<file path="src/rtl/sevenseg_scan_decoder_pkg.sv">
// Shared definitions for the seven-segment scan decoder.
// Holds the active-high glyph constants (bit0 = segment a ... bit6 = segment g)
// used by both the hex-to-seven-segment encoder and this receive-side decoder,
// plus the blank and dash patterns.
package sevenseg_scan_decoder_pkg;

    localparam logic [6:0] GLYPH_0   = 7'h3F;
    localparam logic [6:0] GLYPH_1   = 7'h06;
    localparam logic [6:0] GLYPH_2   = 7'h5B;
    localparam logic [6:0] GLYPH_3   = 7'h4F;
    localparam logic [6:0] GLYPH_4   = 7'h66;
    localparam logic [6:0] GLYPH_5   = 7'h6D;
    localparam logic [6:0] GLYPH_6   = 7'h7D;
    localparam logic [6:0] GLYPH_7   = 7'h07;
    localparam logic [6:0] GLYPH_8   = 7'h7F;
    localparam logic [6:0] GLYPH_9   = 7'h6F;
    localparam logic [6:0] GLYPH_A   = 7'h77;
    localparam logic [6:0] GLYPH_B   = 7'h7C;
    localparam logic [6:0] GLYPH_C   = 7'h39;
    localparam logic [6:0] GLYPH_D   = 7'h5E;
    localparam logic [6:0] GLYPH_E   = 7'h79;
    localparam logic [6:0] GLYPH_F   = 7'h71;

    localparam logic [6:0] SEG_BLANK = 7'h00;
    localparam logic [6:0] SEG_DASH  = 7'h40;

endpackage

</file>
<file path="src/rtl/sevenseg_pattern_decode.sv">
// Combinational seven-segment pattern decoder.
// Ports:
//   p        - active-high segment pattern (bit0 = a ... bit6 = g)
//   nibble   - decoded hex value (0 when the pattern is not a hex glyph)
//   is_hex   - 1 when p is one of the 16 hex glyphs
//   is_blank - 1 when all segments are off
module sevenseg_pattern_decode
    import sevenseg_scan_decoder_pkg::*;
(
    input  logic [6:0] p,
    output logic [3:0] nibble,
    output logic       is_hex,
    output logic       is_blank
);

    // Pattern lookup; anything not listed is an unknown glyph.
    always_comb begin
        nibble   = 4'h0;
        is_hex   = 1'b1;
        is_blank = 1'b0;
        case (p)
            GLYPH_0:   nibble = 4'h0;
            GLYPH_1:   nibble = 4'h1;
            GLYPH_2:   nibble = 4'h2;
            GLYPH_3:   nibble = 4'h3;
            GLYPH_4:   nibble = 4'h4;
            GLYPH_5:   nibble = 4'h5;
            GLYPH_6:   nibble = 4'h6;
            GLYPH_7:   nibble = 4'h7;
            GLYPH_8:   nibble = 4'h8;
            GLYPH_9:   nibble = 4'h9;
            GLYPH_A:   nibble = 4'hA;
            GLYPH_B:   nibble = 4'hB;
            GLYPH_C:   nibble = 4'hC;
            GLYPH_D:   nibble = 4'hD;
            GLYPH_E:   nibble = 4'hE;
            GLYPH_F:   nibble = 4'hF;
            SEG_BLANK: begin
                is_hex   = 1'b0;
                is_blank = 1'b1;
            end
            // The dash is a common "no data" glyph but carries no nibble.
            SEG_DASH:  is_hex = 1'b0;
            default:   is_hex = 1'b0;
        endcase
    end

endmodule

</file>
<file path="src/rtl/sevenseg_scan_decoder.sv">
// Receive-side decoder for a multiplexed, active-low seven-segment bus.
// Synchronises segment and digit-select lines, waits for a digit's pattern to
// be stable for STABLE_CYCLES samples, then commits the decoded nibble.
// Ports:
//   clk, rst     - clock, asynchronous active-high reset
//   seg_n        - active-low segments (bit0 = a ... bit6 = g)
//   dig_n        - active-low digit selects, bit i = digit i
//   value        - decoded nibbles, digit i at value[4i+3:4i]
//   digit_valid  - digit i last committed a hex glyph
//   digit_err    - digit i last committed an unknown pattern
//   frame_done   - one-cycle pulse once every digit has committed
module sevenseg_scan_decoder
    import sevenseg_scan_decoder_pkg::*;
#(
    parameter int NUM_DIGITS    = 4,
    parameter int STABLE_CYCLES = 4,
    parameter int SYNC_STAGES   = 2
) (
    input  logic                    clk,
    input  logic                    rst,
    input  logic [6:0]              seg_n,
    input  logic [NUM_DIGITS-1:0]   dig_n,
    output logic [4*NUM_DIGITS-1:0] value,
    output logic [NUM_DIGITS-1:0]   digit_valid,
    output logic [NUM_DIGITS-1:0]   digit_err,
    output logic                    frame_done
);

    localparam int                    CNT_W   = $clog2(STABLE_CYCLES + 1);
    localparam logic [CNT_W-1:0]      CNT_MAX = CNT_W'(STABLE_CYCLES);
    localparam logic [CNT_W-1:0]      CNT_ONE = CNT_W'(1);
    localparam logic [NUM_DIGITS-1:0] ONE_D   = NUM_DIGITS'(1);

    logic [SYNC_STAGES-1:0][6:0]            seg_sync_q, seg_sync_d;
    logic [SYNC_STAGES-1:0][NUM_DIGITS-1:0] dig_sync_q, dig_sync_d;
    logic [6:0]              prev_seg_q;
    logic [NUM_DIGITS-1:0]   prev_dig_q;
    logic [CNT_W-1:0]        cnt_q, cnt_d;
    logic [NUM_DIGITS-1:0]   upd_mask_q, upd_mask_d;
    logic [4*NUM_DIGITS-1:0] value_q, value_d;
    logic [NUM_DIGITS-1:0]   digit_valid_q, digit_valid_d;
    logic [NUM_DIGITS-1:0]   digit_err_q, digit_err_d;
    logic                    frame_done_q, frame_done_d;

    logic [6:0]            s_seg;
    logic [NUM_DIGITS-1:0] s_dig;
    logic [6:0]            pattern_s;
    logic [NUM_DIGITS-1:0] dig_act_s;
    logic                  sel_s;
    logic                  same_s;
    logic                  commit_s;
    logic [NUM_DIGITS-1:0] commit_vec_s;
    logic [NUM_DIGITS-1:0] mask_s;
    logic [3:0]            nibble_s;
    logic                  is_hex_s;
    logic                  is_blank_s;

    assign s_seg     = seg_sync_q[SYNC_STAGES-1];
    assign s_dig     = dig_sync_q[SYNC_STAGES-1];
    assign pattern_s = ~s_seg;

    sevenseg_pattern_decode u_decode (
        .p        (pattern_s),
        .nibble   (nibble_s),
        .is_hex   (is_hex_s),
        .is_blank (is_blank_s)
    );

    // Synchroniser shift: stage 0 takes the pins, later stages follow.
    always_comb begin
        seg_sync_d = {seg_sync_q[SYNC_STAGES-2:0], seg_n};
        dig_sync_d = {dig_sync_q[SYNC_STAGES-2:0], dig_n};
    end

    // Selection, stability run counter and commit decision.
    always_comb begin
        dig_act_s = ~s_dig;
        // Exactly one active select: non-zero and a power of two.
        sel_s  = (dig_act_s != '0) && ((dig_act_s & (dig_act_s - ONE_D)) == '0);
        same_s = (s_dig == prev_dig_q) && (s_seg == prev_seg_q);
        if (!sel_s) begin
            cnt_d = '0;
        end else if (!same_s) begin
            cnt_d = CNT_ONE;
        end else if (cnt_q == CNT_MAX) begin
            cnt_d = CNT_MAX;
        end else begin
            cnt_d = cnt_q + CNT_ONE;
        end
        // A saturated run holding the same sample must not commit again.
        commit_s     = sel_s && (cnt_d == CNT_MAX) && !(same_s && (cnt_q == CNT_MAX));
        commit_vec_s = commit_s ? dig_act_s : '0;
    end

    // Per-digit output update and frame completion tracking.
    always_comb begin
        value_d       = value_q;
        digit_valid_d = digit_valid_q;
        digit_err_d   = digit_err_q;
        for (int i = 0; i < NUM_DIGITS; i++) begin
            if (commit_vec_s[i]) begin
                if (is_hex_s) begin
                    value_d[4*i +: 4] = nibble_s;
                    digit_valid_d[i]  = 1'b1;
                    digit_err_d[i]    = 1'b0;
                end else if (is_blank_s) begin
                    value_d[4*i +: 4] = 4'h0;
                    digit_valid_d[i]  = 1'b0;
                    digit_err_d[i]    = 1'b0;
                end else begin
                    // Unknown glyph keeps the last good nibble.
                    digit_valid_d[i]  = 1'b0;
                    digit_err_d[i]    = 1'b1;
                end
            end else begin
                value_d[4*i +: 4] = value_q[4*i +: 4];
            end
        end
        mask_s = upd_mask_q | commit_vec_s;
        if (mask_s == '1) begin
            frame_done_d = 1'b1;
            upd_mask_d   = '0;
        end else begin
            frame_done_d = 1'b0;
            upd_mask_d   = mask_s;
        end
    end

    // State registers; synchroniser and history idle at all-ones (inactive).
    always_ff @(posedge clk or posedge rst) begin
        if (rst) begin
            seg_sync_q    <= '1;
            dig_sync_q    <= '1;
            prev_seg_q    <= '1;
            prev_dig_q    <= '1;
            cnt_q         <= '0;
            upd_mask_q    <= '0;
            value_q       <= '0;
            digit_valid_q <= '0;
            digit_err_q   <= '0;
            frame_done_q  <= 1'b0;
        end else begin
            seg_sync_q    <= seg_sync_d;
            dig_sync_q    <= dig_sync_d;
            prev_seg_q    <= s_seg;
            prev_dig_q    <= s_dig;
            cnt_q         <= cnt_d;
            upd_mask_q    <= upd_mask_d;
            value_q       <= value_d;
            digit_valid_q <= digit_valid_d;
            digit_err_q   <= digit_err_d;
            frame_done_q  <= frame_done_d;
        end
    end

    assign value       = value_q;
    assign digit_valid = digit_valid_q;
    assign digit_err   = digit_err_q;
    assign frame_done  = frame_done_q;

endmodule

</file>
<file path="config.mk">
export PLATFORM = ihp-sg13g2
export DESIGN_NAME = sevenseg_scan_decoder
export DESIGN_NICKNAME = d
export VERILOG_FILES = /design/src/rtl/sevenseg_scan_decoder_pkg.sv /design/src/rtl/sevenseg_pattern_decode.sv /design/src/rtl/sevenseg_scan_decoder.sv
export SDC_FILE = /design/constraint.sdc
export NUM_CORES = 1
export LEC_CHECK = 0
export ABC_AREA = 1
export BUFFER_PORTS_ARGS = -buffer_cell sg13g2_buf_4
export CAP_MARGIN = 20
export CORE_MARGIN = 17
export CORE_UTILIZATION = 56
export CTS_CLUSTER_DIAMETER = 120
export DETAILED_ROUTE_END_ITERATION = 7
export PLACE_DENSITY = 0.92
export SYNTH_ARGS = -nofsm -noshare
export SYNTH_HDL_FRONTEND = slang
export SYNTH_SLANG_ARGS = --single-unit
</file>
<file path="constraint.sdc">
create_clock -name clk -period 2.1 [get_ports clk]
set_input_delay 0.42 -clock clk [delete_from_list [all_inputs] [get_ports clk]]
set_output_delay 0.42 -clock clk [all_outputs]
set_load 0.05 [all_outputs]
</file>
[Yosys cells after proc, flatten, opt, wreduce, memory -nomap -nowiden]
Cells that the tools add are included.
Storage, ports and cells
  logic and storage cells: 77
  register bits: 65
  bits of input ports: 13
Operators by class
  add/subtract/negate cells: 2
  mux-type cells: 14
  equal/unequal tests: 21
  reductions and logical operators: 15
  bitwise operators: 4
Operators by type and width (count)
  $eq 7x7->1 const B: 12
  $pmux 4 s15: 1
  $mux 4: 4
  $reduce_or 16->1: 1
  $eq 7x3->1 const B: 2
  $eq 7x6->1 const B: 2
  $mux 3: 3
  $reduce_and 2->1: 4
  $eq 7x7->1: 1
  $logic_not 7->1: 1
  $not 7->7: 1
  $eq 3x3->1 const B: 2
  $mux 1: 6
  $logic_and 1x1->1: 5
  $and 4x4->4: 1
  $eq 4x4->1: 1
  $eq 4x4->1 const B: 1
  $logic_not 4->1: 1
  $not 4->4: 1
  $or 4x4->4: 1
  $reduce_bool 4->1: 1
  $sub 4x1->4 const B: 1
  $add 3x1->3 const B: 1
  $reduce_bool 2->1: 1
  $logic_not 1->1: 1

[Logic depth before layout (Yosys ltp)]
  depth in word-level cells: 13
  depth in mapped cells: 13
  depth with buffers taken out: 12

[By module]
Synthesis repeated with hierarchy kept, for this count alone.
Unflattened totals
  cells, all modules: 253
  area total of the unflattened synthesis: 4917.0 um2
By module, submodules not included
  sevenseg_scan_decoder: area each 4352.7 um2, cells each 189, instances 1
  sevenseg_pattern_decode: area each 564.2 um2, cells each 64, instances 1

[Worst setup path before layout]
Ideal clock, no wire load.
  path kind: reg2reg
  start: register seg_sync_q, in the netlist s_seg[0]
  end: register value_q[0] (netlist: value[0])
  cell stages (with the launch flop): 12
  slack: 0.905 ns
  required time: 1.982 ns
  buffers on the path: 1
  data arrival time: 1.077 ns
  cell sequence: dfrbpq_1 > nand2b_1 > nand2b_1 > a21oi_1 > a21oi_1 > nand2_2 > nor2_2 > nand2b_2 > buf_4 > nand2_2 > nand2_1 > nand2_1
Between the ends
  word-level cells in the longest chain between the ends: 9
RTL lines
  start, declared: line sevenseg_scan_decoder.sv:34  | logic [SYNC_STAGES-1:0][6:0] seg_sync_q, seg_sync_d;
  start signal, assigned: line sevenseg_scan_decoder.sv:143  | seg_sync_q <= seg_sync_d;
  $eq 7x7->1: line sevenseg_scan_decoder.sv:80  | same_s = (s_dig == prev_dig_q) && (s_seg == prev_seg_q);
  $logic_and 1x1->1: line sevenseg_scan_decoder.sv:80
  $mux 3: line sevenseg_scan_decoder.sv:83  | end else if (!same_s) begin
  $mux 3: line sevenseg_scan_decoder.sv:81  | if (!sel_s) begin
  $eq 3x3->1: line sevenseg_scan_decoder.sv:91  | commit_s = sel_s && (cnt_d == CNT_MAX) && !(same_s && (cnt_q == CNT_MAX));
  $logic_and 1x1->1 (2 in a row): line sevenseg_scan_decoder.sv:91
  $mux 4: line sevenseg_scan_decoder.sv:92  | commit_vec_s = commit_s ? dig_act_s : '0;
  $reduce_and 2->1 (no line)
  end signal, assigned: line sevenseg_scan_decoder.sv:149  | value_q <= value_d;
  end, declared: line sevenseg_scan_decoder.sv:40  | logic [4*NUM_DIGITS-1:0] value_q, value_d;
Several ways; a longest one is shown, not always the timed one.
A chain may end at the register's enable or synchronous reset.

[Worst setup path in the final report]
  start: register seg_sync_q, in the netlist s_seg[1]
  end: register value_q[9] (netlist: value[9])
The elaborated chain is that of the path after synthesis.

==> results_dict.tcl <==
set metrics [dict create \
    drc 0 \
    ant_nets 0 \
    min_from "dig_sync_d[5]" \
    die-area_mm2 0.0164 \
    grt_pass1_wl_um 12500 \
    maxCapViolations 0 \
    fill_cells 355 \
    dpl.hpwl_um 5720 \
    postCtsSetupBuffers 0 \
    critPathArrivalTime_ns 1.72 \
    worstPathRequired_ns 2.31 \
    grt_pass1_vias 1982 \
    die_y_um 128 \
    min_path_type "flop to flop" \
    skew_ns 0.00915 \
    drv_fanout 1 \
    root_buffer "buf_4" \
    num_vias 1973 \
    antenna_found_initial 0 \
    netlist_instances 270 \
    slew_violations 0 \
    grt_usage_pct 7.16 \
    worst_pin_slew_ns 0.277 \
    clock_sinks 65 \
    whs_ns 0.191 \
    rsz0062_at_grt "false" \
    fin_crit_ns 1.51 \
    synth_seq_cells 65 \
    max_freq_mhz 664 \
    hold_buffers 0 \
    crit_fanout 7 \
    setup_violations 0 \
    nets 349 \
    port_buffers 37 \
    drive_above_1_share_pct 21.5 \
    vias_per_cell 5.65 \
    synth_top_area_share_pct 64.4 \
    synthToLayoutAreaGrowth_pct 21.8 \
    firstDrtPassIters 4 \
    rows 24 \
    powerDensity_mw_per_mm2 455 \
    cts_resized 0 \
    core_area_mm2 0.00849 \
    start_kind "flop" \
    mostFrequentLayoutCells "65 x dfrbpq_1, 61 x nand2_1, 42 x inv_1, 38 x buf_4, 27 x nand3_1" \
    endpoint_kind "flop" \
    clk_pin_slew_ns 0.03 \
    post_drt_wl_per_cell_um 22.3 \
    finalWirelength_um 7800 \
    relSlewSlack_pct 89.0 \
    dp.cells 317 \
    drt_iter0_drc 60 \
    netlist_area_mm2 0.00494 \
    insertion_delay_ns 0.33 \
    ys_top_cells_by_area "dfrbpq_1 64%, nand2_1 9.0%, nand3_1 5.0%" \
    irDropWorstVdd_mv 9.36 \
    fin_cells 349 \
    h-tree-depth 4 \
    routabilityCongestion 0.514 \
    metal4_length_um 415 \
    wl_metal2_um 4270 \
    grt_max_degree 17 \
    violations "fanout limit" \
    crit_path_start "s_seg[1]" \
    cts_buffer_depth 2 \
    antennaDiodeCount 0 \
    start_util_pct 58.2 \
    synth_top_area_cell "dfrbpq_1" \
    ys_types 25 \
    hold_viol_final 0 \
    cts_inserted_buffers 17 \
    synthFlopType "dfrbpq_1" \
    timing.rr.start "s_seg[1]" \
    cts_tree "built" \
    power_leakage_nw 203 \
    synth_nets 283 \
    finalCritPeriodShare_pct 71.8 \
    grt_overflow 0 \
    taps 0 \
    wl_metal3_um 3110 \
    tns_ns 0 \
    outcome "finished, violations left" \
    critPathKind "flop to flop" \
    die_w_um 128 \
    boundaryPins 38 \
    yosys_warnings 1 \
    ys_seq_area_share_pct 64.4 \
    final_common_cell "dfrbpq_1" \
    synth_area_per_cell_um2 18.3 \
    dr.max_layer_used "Metal4" \
]
## cell families (layout without fill, tap and decap cells)
family / Yosys count / in the layout / synth area share, %
compound gates: 15 / 15 / 2.75
xor+xnor: 15 / 15 / 4.40
buf+inv: 34 / 113 / 4.18
flops: 65 / 65 / 64.4
simple gates: 141 / 141 / 24.3
## synth_stat cells (6+ instances only)
cell type	n
o21ai_1	7
nand2_1	61
inv_1	27
dfrbpq_1	65
xnor2_1	9
xor2_1	6
nand2_2	7
nand3_1	27
nor2_1	16
a21oi_1	8
## worst max-delay path: stages, from the launching register on
cell and delay (ns):
dfrbpq_1 0.23, inv_2 0.06, nand2_1 0.04, inv_1 0.09
nand3_1 0.10, and3_1 0.16, nand2_2 0.11, nor2_2 0.15
nand2b_2 0.13, buf_1 0.17, nand2_2 0.07, nand2_1 0.06
nand2_1 0.03
## state kept, by name (all words and copies together), names as in the netlist
name / flops
digit_valid: 4
seg_sync_d: 7
cnt_q: 3
digit_err: 4
s_seg: 7
dig_sync_d: 4
value: 16
frame_done: 1
prev_dig_q: 4
upd_mask_q: 4
s_dig: 4
prev_seg_q: 7
## stage by stage
step	utilization [%]	cell area, um2	setup slack, ns	total power, mW
6_report	70.9	6020	0.593	2.74
5_1_grt	70.9	6020	0.403	2.82
4_1_cts	70.9	6020	0.588	2.76
3_5_place_dp	65.3	5550	0.619	1.80
3_3_place_gp	65.3	5550	0.695	1.79
2_1_floorplan	-	4940	0.335	1.77
## report_power, final
part	internal (mW)	switching (mW)
clock network	0.595	0.360
logic	0.0341	0.0508
registers	1.68	0.0163
## layout make-up
cell class	count	area, um2	share of cell area (%)
Sequential cell	65	3180	52.9
Multi-Input combinational cell	171	1550	25.8
Timing Repair Buffer	49	626	10.4
Clock buffer	17	392	6.51
Inverter	32	183	3.04
Clock inverter	15	81.6	1.36
## per-layer routing
| layer | up-vias | global-route usage (%) |
|---|---|---|
| Metal4 | 0 | 0.290 |
| Metal1 | 1054 | - |
| Metal2 | 840 | 19.1 |
| Metal5 | - | 0 |
| Metal3 | 79 | 10.4 |
## path summary, 6_finish.rpt
path | endpoint | slack [ns] | cells past startpoint
setup reg to reg | value[9] | 0.59 | 12
setup / recovery | value[9] | 0.59 | 12
min in group asynchronous | seg_sync_d[7] | 0.43 | 2
hold reg to reg | s_dig[1] | 0.19 | 0
hold / removal | s_dig[1] | 0.19 | 0
max in group asynchronous | digit_valid[0] | 1.18 | 4
(Power assumes the default switching activity.)
